`src/rtl/muldiv_unit.sv`:
```
// Multi-cycle MULT/MULTU/DIV/DIVU unit with HI/LO result registers.
// Shift-add multiply and restoring divide, one iteration per clock, on
// operand magnitudes; signs are restored in a single FIX cycle.
module muldiv_unit #(
   parameter int WIDTH = 32,
   parameter int CNTW  = 5
) (
   input  logic             CLK,
   input  logic             RST,
   input  logic             start,
   input  logic [1:0]       op,
   input  logic [WIDTH-1:0] portA,
   input  logic [WIDTH-1:0] portB,
   input  logic             hi_we,
   input  logic             lo_we,
   input  logic [WIDTH-1:0] wdata,
   output logic             busy,
   output logic             done,
   output logic             divzero,
   output logic [WIDTH-1:0] hi,
   output logic [WIDTH-1:0] lo
);

   typedef enum logic [1:0] {S_IDLE, S_RUN, S_FIX, S_DONE} state_t;

   state_t             state_reg, state_next;
   logic [CNTW-1:0]    cnt_reg;
   logic               is_div_reg;
   logic               neg_res_reg;   // negate product (MUL) or quotient (DIV)
   logic               neg_rem_reg;   // remainder takes the dividend's sign
   logic [WIDTH-1:0]   opnd_reg;      // multiplicand or divisor magnitude
   logic [2*WIDTH-1:0] acc_reg;       // {hi,lo} product or {rem,quot}
   logic [WIDTH-1:0]   hi_reg, lo_reg;
   logic               divzero_reg;

   // Operand decode at the accept point
   logic               accept, signed_op, div_op, a_neg, b_neg, dz;
   logic [WIDTH-1:0]   a_mag, b_mag;

   // Decode the incoming request and take operand magnitudes
   always_comb begin
      accept    = start && (state_reg == S_IDLE || state_reg == S_DONE);
      signed_op = ~op[0];
      div_op    = op[1];
      a_neg     = signed_op & portA[WIDTH-1];
      b_neg     = signed_op & portB[WIDTH-1];
      a_mag     = a_neg ? ('0 - portA) : portA;
      b_mag     = b_neg ? ('0 - portB) : portB;
      dz        = div_op && (portB == '0);
   end

   // Next-state logic and status outputs
   always_comb begin
      state_next = state_reg;
      busy       = 1'b0;
      done       = 1'b0;
      case (state_reg)
         S_IDLE: begin
            if (accept) state_next = dz ? S_DONE : S_RUN;
         end
         S_RUN: begin
            busy = 1'b1;
            if (cnt_reg == CNTW'(WIDTH-1)) state_next = S_FIX;
         end
         S_FIX: begin
            busy       = 1'b1;
            state_next = S_DONE;
         end
         S_DONE: begin
            done = 1'b1;
            if (accept) state_next = dz ? S_DONE : S_RUN;
            else        state_next = S_IDLE;
         end
         default: state_next = S_IDLE;
      endcase
   end

   // One iteration of shift-add multiply or restoring divide
   logic [WIDTH:0]     mul_sum;
   logic [2*WIDTH-1:0] mul_next;
   logic [2*WIDTH-1:0] div_shift;
   logic [WIDTH:0]     div_trial;
   logic [2*WIDTH-1:0] div_next;
   logic [2*WIDTH-1:0] acc_next;

   always_comb begin
      mul_sum   = {1'b0, acc_reg[2*WIDTH-1:WIDTH]} + {1'b0, opnd_reg};
      mul_next  = acc_reg[0] ? {mul_sum, acc_reg[WIDTH-1:1]}
                             : {1'b0, acc_reg[2*WIDTH-1:1]};
      div_shift = {acc_reg[2*WIDTH-2:0], 1'b0};
      // Bit shifted out of rem is kept so the trial compare stays exact
      div_trial = {acc_reg[2*WIDTH-1], div_shift[2*WIDTH-1:WIDTH]} - {1'b0, opnd_reg};
      div_next  = div_trial[WIDTH] ? div_shift
                                   : {div_trial[WIDTH-1:0], div_shift[WIDTH-1:1], 1'b1};
      acc_next  = is_div_reg ? div_next : mul_next;
   end

   // Sign restoration applied in FIX
   logic [2*WIDTH-1:0] prod_fix;
   logic [WIDTH-1:0]   quot_fix, rem_fix;

   always_comb begin
      prod_fix = neg_res_reg ? ('0 - acc_reg) : acc_reg;
      quot_fix = neg_res_reg ? ('0 - acc_reg[WIDTH-1:0]) : acc_reg[WIDTH-1:0];
      rem_fix  = neg_rem_reg ? ('0 - acc_reg[2*WIDTH-1:WIDTH]) : acc_reg[2*WIDTH-1:WIDTH];
   end

   // State register, work registers and HI/LO updates
   always_ff @(posedge CLK) begin
      if (RST) begin
         state_reg   <= S_IDLE;
         cnt_reg     <= '0;
         is_div_reg  <= 1'b0;
         neg_res_reg <= 1'b0;
         neg_rem_reg <= 1'b0;
         opnd_reg    <= '0;
         acc_reg     <= '0;
         hi_reg      <= '0;
         lo_reg      <= '0;
         divzero_reg <= 1'b0;
      end else begin
         state_reg <= state_next;
         if (accept) begin
            cnt_reg     <= '0;
            is_div_reg  <= div_op;
            divzero_reg <= dz;
            neg_res_reg <= a_neg ^ b_neg;
            neg_rem_reg <= div_op & a_neg;
            opnd_reg    <= div_op ? b_mag : a_mag;
            acc_reg     <= div_op ? {{WIDTH{1'b0}}, a_mag} : {{WIDTH{1'b0}}, b_mag};
         end else if (state_reg == S_RUN) begin
            cnt_reg <= cnt_reg + 1'b1;
            acc_reg <= acc_next;
         end
         if (state_reg == S_FIX) begin
            if (is_div_reg) begin
               hi_reg <= rem_fix;
               lo_reg <= quot_fix;
            end else begin
               hi_reg <= prod_fix[2*WIDTH-1:WIDTH];
               lo_reg <= prod_fix[WIDTH-1:0];
            end
         end
         // MTHI/MTLO only while not busy; FIX never coincides with this
         if (!busy && hi_we) hi_reg <= wdata;
         if (!busy && lo_we) lo_reg <= wdata;
      end
   end

   assign hi      = hi_reg;
   assign lo      = lo_reg;
   assign divzero = divzero_reg;

endmodule
```
`config.mk`:
```
export PLATFORM = ihp-sg13g2
export DESIGN_NAME = muldiv_unit
export DESIGN_NICKNAME = d
export VERILOG_FILES = /design/src/rtl/muldiv_unit.sv
export SDC_FILE = /design/constraint.sdc
export NUM_CORES = 1
export LEC_CHECK = 0
export BUFFER_PORTS_ARGS = -buffer_cell sg13g2_buf_2
export CORE_UTILIZATION = 31
export DETAILED_ROUTE_END_ITERATION = 8
export PLACE_DENSITY = 0.55
export SLEW_MARGIN = 15
export SYNTH_ARGS = -nofsm -noshare
export SYNTH_HDL_FRONTEND = slang
export SYNTH_SLANG_ARGS = --single-unit
```
`constraint.sdc`:
```
create_clock -name CLK -period 3.75 [get_ports CLK]
set_input_delay 0.75 -clock CLK [delete_from_list [all_inputs] [get_ports CLK]]
set_output_delay 0.75 -clock CLK [all_outputs]
set_load 0.05 [all_outputs]
```
==> results.txt, run 1 <==
The run finished, with violations left. The final reports fail on fanout limit. No sink is reached through more buffers than the 3 on the longest clock path. Setup repair after global routing left no endpoint under its margin.

In this run the power density over the cells is 203 mW/mm2. For this run, the leading register cell type out of synthesis is sg13g2_dfrbpq_1. For the total wirelength of the detailed-routed design, the log shows 79.9 mm.

Nature of the critical path startpoint: a register. Critical path's top delay family: simple AND/OR/NAND/NOR gates. The share of synthesized cell area in and, or, nand and nor gates came out at 26.1%. In the routed layout, each cell is associated on average with a via count of 6.26. The run gives 319 MHz as the maximum clock frequency. For this run, the detailed router's first-pass iteration total came to 5. The number of global-route vias before repair was 15700; the largest driver fanout on the critical path was 8. For the number of different library cells in the post-synthesis netlist, the log shows 35. The logs give 171 for the clock sink count and 0.0125 ns for the setup skew after layout. The worst hold path terminates at divzero. The most used standard cell by instance count after synthesis was sg13g2_nand2_1.

The number of setup buffers added after CTS is 0. The tools report the beginning of the worst hold path as divzero. The cell at the slowest stage of the critical path was sg13g2_o21ai_1.

In this run, post-CTS repair resized a total of 0 instances. Sum of overflow across all layers after global routing: 0. The worst setup path is captured at a register. Headroom to the max-slew limit came out at 72.4%.

After detailed routing, the average wire length per cell comes to 31.5 um. Counting instances in the post-synthesis netlist gives the leading cell types as sg13g2_nand2_1, sg13g2_buf_1, sg13g2_a21oi_1, sg13g2_nor2_1, sg13g2_xnor2_1. The logs give 3620 nW for the leakage power figure and 17 for the maximum number of pins on one net before global-route repair. The largest single stage delay on the critical path is 0.44 ns. The worst path uses 83.7% of the clock period. The capture instance of the worst register-to-register path is hi[18]. Counting instances, the worst hold path has a depth of 2.

Net switching is 24.2% of the power. The first global-routing pass estimated 117 mm of wire. 0 antenna diodes ended up in the layout.

For this run, the number of standard cells in the final layout without fillers is 2533. The worst register-to-register path has a setup slack of 0.61 ns. The logs give 0 for the max-slew violation total from the final report and 41.7% for the part of the total power dissipated in sequential elements. The tools report the master cell of the clock root buffer as sg13g2_buf_16.

The logs give 36.4% for the post-layout utilization of the core and 0.00650 W for the power consumption. Ranked by total cell area, the synthesized netlist is headed by sg13g2_dfrbpq_1, sg13g2_xnor2_1, sg13g2_a21oi_1. Clock-pin slew was measured on the worst setup and hold paths at 0.02 ns. The data required time at the worst endpoint was 3.94 ns. The peak supply drop is 4670 uV, and the synthesized area per cell is 12.5 um2. After synthesis, the largest family of logic cells by area is simple AND/OR/NAND/NOR gates. The synthesized design devotes to its leading area cell type 30.3% of total area. Counting tap cells, the placed design contains a total of 2473 instances. The area taken by flip-flops and latches is 0.00838 mm2, and the count of endpoints failing setup in the final report is 0. The total routing usage reported by global routing was 9.26%; the data arrival time of the critical path was 3.33 ns. The parity-gate share of the synthesized area counting xor and xnor cells works out to 11.8%.

sg13g2_dfrbpq_1 takes more of the synthesized area than any other cell. Buffers inserted during clock tree synthesis total 49. The net count of the finished layout is 2627. The H-tree was split into 5 levels.

The share of total power dissipated in the clock network is 41.0%. The core region is 0.0879 mm2. The cell count after synthesis came out at 2216. Total via count in the routed design: 15900. The amount of wire on Metal3 after detailed routing came out at 35.5 mm. The worst slack at placement is 0.677 ns. The worst setup path is of the register to register kind. The initial antenna violation count came out at 0.

The analysis attributes to net switching a power of 0.00158 W. The first routing iteration left 988 violations. The total count of hold-check failures in the final report came out at 0. For the pin with the worst max-slew slack, the measured transition is 0.691 ns.

Counting I/O delays and the setup requirement, the final critical path takes 3.14 ns. The wire length on Metal4 came out at 4.47 mm. The wire-length estimate of the detail-placed layout is 67.1 mm. At the later pin of the worst-skew pair, clock insertion delay measures 0.31 ns.

The layout filler cell count was 5849. The sequential share of the synthesized area is 30.3%. Counting cells, the worst reg-to-reg path comes to 14. Once detail routing completed, the nets flagged for antenna violations numbered 0. The internal power of the cells totals 0.00492 W. Across the run, the number of max-cap violations was 0. The slack of the critical path is 0.612 ns. For this design the top-level I/O count stands at 170. The fraction of layout cells with a size suffix above 1 came out at 9.12%. The final weighted congestion of routability-driven global placement is 0.552, and the width of the die is 334 um.

Summing every instance area after synthesis gives 0.0277 mm2. Combinational logic is responsible for 17.3% of the overall power. Buffers placed on the I/O ports in this run total 169.

Sum of buffers and inverters on the critical path: 1. The number of max-fanout violations in the final report was 1. Counting flops and latches in the post-synthesis netlist gives 171. Die extent in y: 334 um. The initial core utilization is 31.5%, and the area growth from synthesis to layout is 15.7%. In this run the worst setup path begins at acc_reg[1]. The critical path goes through or4_1 -> or4_1 -> nor4_2 -> nand4_1 -> or3_1 -> or2_1 -> or2_1 -> or4_1 -> o21ai_1 -> buf_4 -> nand2b_2 -> nor2_2 -> mux2_1 -> a21o_1.

In this run the core area contains 78 standard-cell rows. TritonCTS built the clock tree. The count of synthesis-stage warnings from yosys came out at 1.

The kind of path behind the tightest hold check is register to register. In the routed design, unresolved DRC markers number 0. In the final routing, the length of wire on Metal2 measures 39.8 mm. Multiplexer fraction of the synthesized cell area: 1.57%. The post-synthesis compound-gate area fraction is 21.0%.

The cell that appears most often on the critical path is sg13g2_or4_1. The multi-input combinational cells in the finished layout cover a total of 0.0167 mm2. The flip-flop count of the largest register, all copies and words added is 64, and the post-route setup TNS is 0 ns. The die outline area is 0.111 mm2. Hold repair after CTS inserted 0 buffers. The startpoint of the lowest-slack register-to-register path was acc_reg[1].

Tap insertion was completed with 0 tapcells.
## worst min-delay path, cell delays in order (launching register included)
cell and delay, ns:
sg13g2_dfrbpq_1 0.17, sg13g2_nand2_1 0.04, sg13g2_a21oi_1 0.06
## metrics by stage
| step | instance area (um2) | hold slack (ns) |
|---|---|---|
| detailed placement | 29700 | 0.296 |
| floorplan | 28900 | 0.284 |
| global placement | 29700 | 0.285 |
| finish | 32000 | 0.301 |
| global route | 32000 | 0.315 |
| CTS | 32000 | 0.303 |
## power groups by stage
stage | clock network [W] | logic, W | registers [W]
after floorplan | 0 | 0.000799 | 0.00270
after global placement | 0 | 0.00110 | 0.00272
after detailed placement | 0 | 0.00111 | 0.00273
after CTS | 0.00268 | 0.00112 | 0.00271
after global routing | 0.00277 | 0.00124 | 0.00272
final | 0.00267 | 0.00113 | 0.00271
## cell type report
type | count | share of cell area (%)
clock buffer | 49 | 6.95
sequential | 171 | 26.2
tie | 171 | 3.88
inverter | 75 | 1.28
multi-input combinational | 1690 | 52.2
clock inverter | 11 | 0.187
timing repair buffer | 366 | 9.28
## placed cells by master, fill, tap and decap left out
| master | instances |
|---|---|
| sg13g2_xnor2_1 | 179 |
| sg13g2_buf_1 | 196 |
| sg13g2_nand2_2 | 2 |
| sg13g2_nand3_1 | 40 |
| sg13g2_or4_1 | 11 |
| sg13g2_nand2b_1 | 43 |
| sg13g2_nor2_1 | 224 |
| sg13g2_nor2b_1 | 66 |
| sg13g2_nor3_1 | 48 |
| sg13g2_and3_1 | 5 |
| sg13g2_buf_4 | 1 |
| sg13g2_nor2_2 | 1 |
| sg13g2_nand2b_2 | 1 |
| sg13g2_a21oi_1 | 245 |
| sg13g2_and4_1 | 6 |
| sg13g2_inv_1 | 86 |
| sg13g2_a21o_1 | 26 |
| sg13g2_nand2_1 | 284 |
| sg13g2_tiehi | 171 |
| sg13g2_nor4_2 | 6 |
| sg13g2_buf_16 | 49 |
| sg13g2_and2_1 | 21 |
| sg13g2_nand4_1 | 11 |
| sg13g2_nand3b_1 | 18 |
| sg13g2_a221oi_1 | 39 |
| sg13g2_dfrbpq_1 | 171 |
| sg13g2_mux2_1 | 24 |
| sg13g2_nor3_2 | 2 |
| sg13g2_a22oi_1 | 103 |
| sg13g2_o21ai_1 | 173 |
| sg13g2_buf_2 | 169 |
| sg13g2_or2_1 | 37 |
| sg13g2_or3_1 | 11 |
| sg13g2_nor4_1 | 19 |
| sg13g2_xor2_1 | 45 |
## how the worst max path moves through the flow
stage                              end  slack (ns)  cells past startpoint
after floorplan           state_reg[1]        0.80                     19
after global placement    state_reg[1]        0.74                     14
after detailed placement        hi[18]        0.68                     14
after CTS                       hi[18]        0.69                     14
after global routing            hi[18]        0.46                     14
final                           hi[18]        0.61                     14
## logic make-up (layout without fill, tap and decap cells)
family | after synthesis | after routing
compound gates | 586 | 586
mux | 24 | 24
simple gates | 856 | 856
buf+inv | 354 | 501
flops | 171 | 171
xor+xnor | 224 | 224
other cells | 1 | 171
## per-layer routing
metal	vias up	track usage (%)	share of wire (%)
Metal1	8009	-	-
Metal5	-	0	0.0038
Metal3	481	14.9	44
Metal4	2	0.932	5.6
Metal2	7364	22.0	50
(Power assumes the default switching activity.)
==> run 2, diff against run 1 <==
- ABC_AREA: not set -> 1
- clock period: 3.75 -> 3.1 ns (I/O delays scaled with it)
==> run 2 against run 1 <==
  * The flow finishes with violations (fanout limit, setup timing)
  * Sequential share of layout area fell by 3.2 points
  * Non-clock buffer count rose by 609
  * Worst hold slack got worse by 0.010 ns
  * Core utilization rose by 5.2 points
  * Die area fell by 0.39%
  * Fmax fell by 16%
  * Critical endpoint is now hi[25]
==> results.txt, run 2 <==
The run gives -0.644 ns (-1.26 ns) as the slack of the critical path. The run gives 43.8 mm (+10%) as the detailed-routing wirelength on Metal2. The number of max-fanout violations in the final report came out at 1 (unchanged). The tools report the part of the total power dissipated in combinational logic as 31.3% (+14 points). Maximum number of pins on one net before global-route repair: 17 (unchanged). The total count of hold-check failures in the final report is 0 (unchanged).

Synthesized netlist cell count: 2165 (-2.3%). For the total routing usage reported by global routing, the log shows 10.6% (+1.3 points). The area inside the core boundary was 0.0877 mm2 (-0.16%); the initial core utilization was 31.4% (-0.086 points).

The final reports fail on fanout limit, setup timing. The minimum clock period after layout was 3.74 ns (+0.606 ns); the inserted tap cell count was 0 (unchanged). The library cell used most frequently in the layout, excluding fill and tap cells, is sg13g2_buf_1. The share of power burned in the clock network was 33.1% (-7.9 points).

The peak supply drop came out at 11500 uV (+150%). In this design, the critical path's most frequently occurring cell is sg13g2_nor2_2. The run gives 0.00899 ns (-0.00352 ns) as the setup skew after layout. Number of violations of the max-capacitance limit: 0 (unchanged). The depth of the CTS H-tree was 5 (unchanged); the count of endpoints failing setup in the final report was 79 (+79). The flow ran to the end, but the final reports show violations.

The worst hold path belongs to the class register to register. The post-placement cell area was 0.0303 mm2 (+2.1%). The run gives 38 (+8.6%) as the number of different library cells in the post-synthesis netlist.

Die outline area: 0.111 mm2 (-0.39%). The nature of the critical path startpoint is a register. The width of the die works out to 333 um (-0.19%).

The tools report the count of non-filler cells in the finished layout as 3169 (+25%). The commonest cells after synthesis are sg13g2_nand2_1, sg13g2_a21oi_1, sg13g2_nor2_1, sg13g2_dfrbpq_1, sg13g2_o21ai_1. Clock transition at the registers of the reported paths: 0.02 ns (about the same). The synthesized area per cell is 12.7 um2 (+1.9%), and the largest driver fanout on the critical path is 3 (-5). The clock sink count is 171 (unchanged), and the total via count in the routed design is 18600 (+17%). The delay of the slowest critical-path stage came out at 0.21 ns (-0.23 ns). The starting DRC count in detailed routing was 1223 (+24%).

The number of buffers between clock root and the deepest sink was 3 (unchanged); the transition time of the tightest slew-check pin was 0.522 ns (-0.169 ns). Summed over all instances, the cell type with the most area after synthesis is sg13g2_dfrbpq_1. The tools report the clock buffer count from CTS as 49 (unchanged). The number of routed nets with antenna violations is 0 (unchanged), and the post-layout utilization of the core is 41.6% (+5.2 points).

The number of placed instances, taps included came out at 2691 (+8.8%). The wire length per cell after detailed routing came out at 28.2 um (-10%). The slowest stage of the critical path is the sg13g2_dfrbpq_2 cell. The area share of the largest cell type after synthesis came out at 30.4% (+0.13 points). The layout filler cell count was 5668 (-3.1%); the total wirelength of the detailed-routed design was 89.5 mm (+12%). For the number of nets in the finished design, the log shows 3263 (+24%). The logs give 5 (unchanged) for the length of the first detailed-routing pass in iterations and 267 MHz (-16%) for the maximum clock frequency.

The top cell types in the final layout, fill and taps aside, are sg13g2_buf_1, sg13g2_nand2_1, sg13g2_a21oi_1. For the net switching component of the power, the log shows 0.00290 W (+84%). For the sum of overflow across all layers after global routing, the log shows 0 (unchanged).

For the internal power summed over all cells, the log shows 0.00685 W (+39%). Data arrival time of the critical path: 3.92 ns (+0.59 ns). The max-slew violation total from the final report was 0 (unchanged). The via-per-instance ratio is 5.87 (-6.2%). The final weighted congestion of routability-driven global placement came out at 0.539 (-2.4%). Switching share of power: 29.7% (+5.5 points). Yosys instantiated no cell more often than sg13g2_nand2_1.

The power per unit of standard cell area is 267 mW/mm2 (+32%), and the data required time at the worst endpoint is 3.28 ns (-0.66 ns). The cell area after technology mapping is 0.0275 mm2 (-0.43%), and the area growth from synthesis to layout is 32.5%. The share of the clock period used by the worst path is 121% (+37 points), and the post-route setup TNS is -29.79 ns (-29.79 ns). The total of flip-flops plus latches after synthesis works out to 171 (unchanged).

The global-route wire length before repair came out at 135 mm (+15%). The count of buffers from port buffering was 169 (unchanged); the number of global-route vias before repair was 18300 (+17%). The tools report the sequential share of the synthesized area as 30.4% (+0.13 points). Die extent in y: 333 um (-0.19%). The worst setup path is of the register to register kind. The antenna cell count came out at 0 (unchanged).

The tools report the relative max-transition margin as 79.2% (+6.8 points). Total half-perimeter wirelength after legalization and detailed placement: 67.7 mm (+0.96%). The run gives 0.00975 W (+50%) as the power consumption. In the post-synthesis netlist, the biggest area contributors are sg13g2_dfrbpq_1, sg13g2_nand2_1, sg13g2_a21oi_1. The standard-cell row count is 78 (unchanged). Setup repair after global routing could not meet its margin everywhere. The logs give 0.30 ns (about the same) for the clock latency at the later pin of the worst-skew pair and 3390 nW (-6.2%) for the leakage power figure. The sort of element at the end of the critical path was a register. The root buffer cell chosen for the clock tree is sg13g2_buf_16. The count of synthesis-stage warnings from yosys is 1 (unchanged). For the cell area after layout, the log shows 0.0365 mm2 (+14%).

The tools report the residual DRC count as 0 (unchanged). The flip-flop count of the largest register, all copies and words added was 64 (unchanged). The number of ports placed on the die boundary is 170 (unchanged), and the part of the total power dissipated in sequential elements is 35.5% (-6.2 points). For this run, the leading register cell type out of synthesis is sg13g2_dfrbpq_1.

The initial antenna violation count was 0 (unchanged). TritonCTS built the clock tree. The amount of wire on Metal3 after detailed routing was 38.9 mm (+9.6%); the fraction of layout cells with a size suffix above 1 was 16.0% (+6.8 points).

Wire length on Metal4: 6.64 mm (+49%).
run 2: changes by cell type in the layout (fill, tap and decap cells not counted), moves of 36 or more:
cell / before / now
sg13g2_nor2_2: 1 / 48
sg13g2_nand2_2: 2 / 97
sg13g2_nor2b_1: 66 / 30
sg13g2_inv_1: 86 / 144
sg13g2_nand2_1: 284 / 320
sg13g2_buf_1: 196 / 760
sg13g2_nor2_1: 224 / 173
sg13g2_nand3_1: 40 / 91
sg13g2_xnor2_1: 179 / 70
run 2: path summary, 6_finish.rpt:
kind | depth (start not counted) | end | startpoint | slack [ns]
worst max register to register | 42 | hi[25] | acc_reg[0] | -0.64
worst max-delay path | 42 | hi[25] | acc_reg[0] | -0.64
worst min register to register | 2 | cnt_reg[2] | cnt_reg[2] | 0.29
worst min-delay path | 2 | cnt_reg[2] | cnt_reg[2] | 0.29
run 2: layout make-up:
class | count | area (um2) | area share [%]
Multi-Input combinational cell | 1615 | 15600 | 42.6
Sequential cell | 171 | 8380 | 23.0
Timing Repair Buffer | 975 | 7890 | 21.6
Clock buffer | 49 | 2220 | 6.09
Tie cell | 171 | 1240 | 3.40
Inverter | 177 | 1120 | 3.07
Clock inverter | 11 | 59.9 | 0.164
run 2: metrics by stage:
| step | worst slack, ns | hold WS, ns |
|---|---|---|
| floorplan | -0.264 | 0.270 |
| global placement | -0.596 | 0.286 |
| detailed placement | -0.630 | 0.289 |
| CTS | -0.342 | 0.295 |
| global route | -0.872 | 0.320 |
| finish | -0.644 | 0.291 |
run 2: routing by layer:
| layer | global-route usage, % | vias up | share of wire, % |
|---|---|---|---|
| Metal1 | - | 9147 | - |
| Metal2 | 25.8 | 8551 | 49 |
| Metal3 | 16.3 | 905 | 44 |
| Metal4 | 1.05 | 10 | 7.4 |
| Metal5 | 0 | - | 0.067 |
run 2: critical path, delay by kind of cell, from the launching register on:
kind	cells	cell delay, ns
DFF	1	0.21
buffers and inverters	5	0.28
and+or+nand+nor	33	2.79
AOI/OAI and AO/OA	4	0.35
run 2: what timing repair did:
action,in CTS,in global routing
endpoints found under the setup margin,78,96
hold endpoints to repair,0,0
resized for setup,87,89
cloned,0,0
setup buffers,502,70
pin swaps,48,99
hold buffers,0,0
run 2: kinds of logic after synthesis:
family                 Yosys count  share of synthesized area (%)
AO/OA/AOI/OAI                  608                           22.0
XOR/XNOR                       119                           6.27
buffers and inverters          378                           14.9
flip-flops                     171                           30.4
multiplexers                     4                          0.264
other                            1                         0.0264
AND/OR/NAND/NOR                884                           26.1
run 2: power groups by stage:
| stage | sequential [W] | clock, W | combinational [W] |
|---|---|---|---|
| 2_1_floorplan | 0.00348 | 0 | 0.00160 |
| 3_3_place_gp | 0.00348 | 0 | 0.00218 |
| 3_5_place_dp | 0.00348 | 0 | 0.00221 |
| 4_1_cts | 0.00346 | 0.00325 | 0.00289 |
| 5_1_grt | 0.00349 | 0.00335 | 0.00337 |
| 6_report | 0.00346 | 0.00323 | 0.00306 |
==> run 3, diff against run 2 <==
- CORE_UTILIZATION: 31 -> 60
- PLACE_DENSITY: 0.55 -> 0.89
==> run 3 against run 2 <==
  * The run still ends with fanout limit, setup timing unresolved
  * Highest routed layer unchanged
  * Via count is 27% higher
  * Clock skew is 0.0020 ns higher
  * Cell count is 0.79% higher
  * Fmax is 15% lower
  * Worst setup slack worse by 0.64 ns
  * Sequential cell count stayed put
==> results.txt, run 3 (synthesis results as in run 2) <==
The delay of the slowest critical-path stage works out to 0.22 ns (about the same). The sum of overflow across all layers after global routing was 0 (unchanged). Cell at the slowest stage of the critical path: sg13g2_dfrbpq_2. The clock transition at the registers of the reported paths is 0.03 ns (about the same), and the number of global-route vias before repair is 21000 (+15%). The tools report the area of combinational cells with multiple inputs as 0.0157 mm2 (+0.70%). Area inside the core boundary: 0.0452 mm2 (-48%). The min-delay analysis places its worst path in the category register to register. The count of non-filler cells in the finished layout is 3194 (+0.79%).

The tools report the total routing usage reported by global routing as 22.8% (+12 points). The wire length per cell after detailed routing was 36.3 um (+29%). Critical path's most frequent cell: sg13g2_nand2_2. The flip-flop count of the largest register, all copies and words added was 64 (unchanged). For the residual DRC count, the log shows 0 (unchanged). The checks that failed: fanout limit, setup timing. Setup repair after global routing could not meet its margin everywhere. Die extent in y: 249 um (-25%). The max-slew violation total from the final report was 0 (unchanged). The inserted tap cell count is 0 (unchanged), and the count of buffers from port buffering is 169 (unchanged). The tools report the maximum clock frequency as 228 MHz (-15%). Number of routed nets with antenna violations: 0 (unchanged). Critical path's top delay family: simple AND/OR/NAND/NOR gates. The logs give 0 (unchanged) for the number of violations of the max-capacitance limit and 23700 (+27%) for the total via count in the routed design.

In this run the critical register-to-register path is launched from opnd_reg[1]. The run gives 0 (unchanged) as the antenna cell count. The nature of the critical path startpoint was a register.

The part of the total power dissipated in sequential elements was 36.4% (+0.9 points); the largest driver fanout on the critical path was 6 (+3). The maximum number of pins on one net before global-route repair came out at 17 (unchanged). The number of max-fanout violations in the final report is 1 (unchanged).

The clock sink count is 171 (unchanged). The area taken by flip-flops and latches was 0.00839 mm2 (about the same); the power per unit of standard cell area was 266 mW/mm2 (-0.35%). In the layout the commonest cells are sg13g2_buf_1, sg13g2_nand2_1, sg13g2_a21oi_1.

Layout filler cell count: 1559 (-72%). The logs give 11600 uV (+1.5%) for the peak supply drop and 894 nW (-74%) for the leakage power figure. The logs give 60.9% (+30 points) for the initial core utilization and 81.1% (+1.9 points) for the relative max-transition margin. The critical path in this run is classified as register to register.

The width of the die is 249 um (-25%). The power consumption is 0.00964 W (-1.1%). Data arrival time of the critical path: 4.63 ns (+0.71 ns). The capture instance of the worst register-to-register path was acc_reg[59].

The number of placed instances, taps included was 2685 (-0.22%). The count of cells along the worst register-to-register path works out to 48 (+14%). The startpoint identified for the worst hold timing path is cnt_reg[2]. The tools report the length of the first detailed-routing pass in iterations as 9 (+4). The cts-stage hold buffer count is 0 (unchanged).

The worst setup path is captured at a register. The standard-cell row count was 56 (-28%). The run gives -1.28 ns (-0.639 ns) as the slack of the critical path.

The starting DRC count in detailed routing came out at 3821 (+210%). The run gives 116 mm (+30%) as the total wirelength of the detailed-routed design. The instance count along the most critical hold path is 2 (unchanged).

TritonCTS built the clock tree. The count of endpoints failing setup in the final report was 89 (+13%); the setup skew after layout was 0.0109 ns (+0.00195 ns). Total count of hold-check failures in the final report: 0 (unchanged). Leaving out fill and tap cells, the most frequent cell in the layout is sg13g2_buf_1. The run gives 0.0621 mm2 (-44%) as the die outline area.

The flow ran to the end, but the final reports show violations. The depth of the CTS H-tree is 5 (unchanged), and the sum of buffers and inverters on the critical path is 9 (+4). Switching share of power: 35.3% (+5.6 points). The tools report the number of ports placed on the die boundary as 170 (unchanged). The minimum clock period after layout was 4.38 ns (+0.639 ns). The total half-perimeter wirelength after legalization and detailed placement came out at 59.9 mm (-12%). The fraction of layout cells with a size suffix above 1 is 17.0% (+1.0 points).

For the clock latency at the later pin of the worst-skew pair, the log shows 0.39 ns (+0.09 ns). For the net switching component of the power, the log shows 0.00341 W (+18%). The tree is rooted in a sg13g2_buf_8. The tools report the data required time at the worst endpoint as 3.35 ns (+0.07 ns). The share of the clock period used by the worst path is 141% (+21 points). The number of buffers between clock root and the deepest sink is 3 (unchanged), and the internal power summed over all cells is 0.00624 W (-9.0%). The number of nets in the finished design is 3287 (+0.74%). The global-route wire length before repair came out at 160 mm (+19%). The logs give 49 (unchanged) for the clock buffer count from CTS and 0.599 (+11%) for the final weighted congestion of routability-driven global placement. The transition time of the tightest slew-check pin was 0.475 ns (-0.0470 ns); the part of the total power dissipated in combinational logic was 38.2% (+6.9 points). The share of power burned in the clock network is 25.5% (-7.6 points). The path with the worst hold slack has its endpoint at cnt_reg[2].

For the flop-to-flop setup slack, the log shows -1.28 ns (-0.64 ns). The via-per-instance ratio works out to 7.42 (+26%). The initial antenna violation count is 0 (unchanged), and the area growth from synthesis to layout is 31.5%.
run 3: routing by layer:
metal	wire length (um)	global-route usage, %
Metal3	39500	27.8
Metal4	32900	15.1
Metal5	1810	0.0729
Metal2	41900	52.7
run 3: worst register-to-register path: cells and delay by family (launching register included):
kind | cells | stage delay, ns
buffers and inverters | 9 | 0.93
XOR/XNOR | 2 | 0.24
AND/OR/NAND/NOR | 34 | 2.52
flip-flops | 1 | 0.22
AO/OA/AOI/OAI | 3 | 0.31
run 3: how the worst max path moves through the flow:
stage | startpoint | endpoint | slack (ns) | cells past startpoint
floorplan | portB[1] | acc_reg[30] | -0.26 | 39
global placement | portA[0] | acc_reg[30] | -0.43 | 39
detailed placement | portA[0] | acc_reg[29] | -0.66 | 40
CTS | acc_reg[0] | hi[25] | -0.39 | 40
global route | opnd_reg[1] | acc_reg[59] | -1.37 | 48
finish | opnd_reg[1] | acc_reg[59] | -1.28 | 48
run 3: metrics by stage:
stage / setup TNS [ns] / hold WS, ns / setup WS (ns) / cell area, um2 / utilization [%]
after detailed placement: -24.54 / 0.302 / -0.664 / 30200 / 66.9
after CTS: -15.35 / 0.310 / -0.393 / 35900 / 79.5
after global routing: -87.27 / 0.321 / -1.37 / 36200 / 80.1
after floorplan: -2.45 / 0.270 / -0.264 / 28800 / -
after global placement: -13.27 / 0.282 / -0.429 / 30200 / 66.9
final: -77.78 / 0.308 / -1.28 / 36200 / 80.1
run 3: power groups by stage:
stage | clock network [W] | registers, W | logic (W)
after floorplan | 0 | 0.00348 | 0.00160
after global placement | 0 | 0.00347 | 0.00204
after detailed placement | 0 | 0.00348 | 0.00213
after CTS | 0.00233 | 0.00346 | 0.00301
after global routing | 0.00251 | 0.00351 | 0.00382
final | 0.00246 | 0.00351 | 0.00368
run 3: what timing repair did:
item	CTS	global route
resized for setup	67	166
pin swaps	30	106
setup endpoints to repair	78	97
setup buffers	523	81
run 3: area by class of cell:
class                           count  area share [%]
Sequential cell                   171            23.2
Tie cell                          171            3.43
Clock inverter                     11           0.165
Timing Repair Buffer              999            22.6
Inverter                          177            3.21
Multi-Input combinational cell   1615            43.3
Clock buffer                       50            4.18
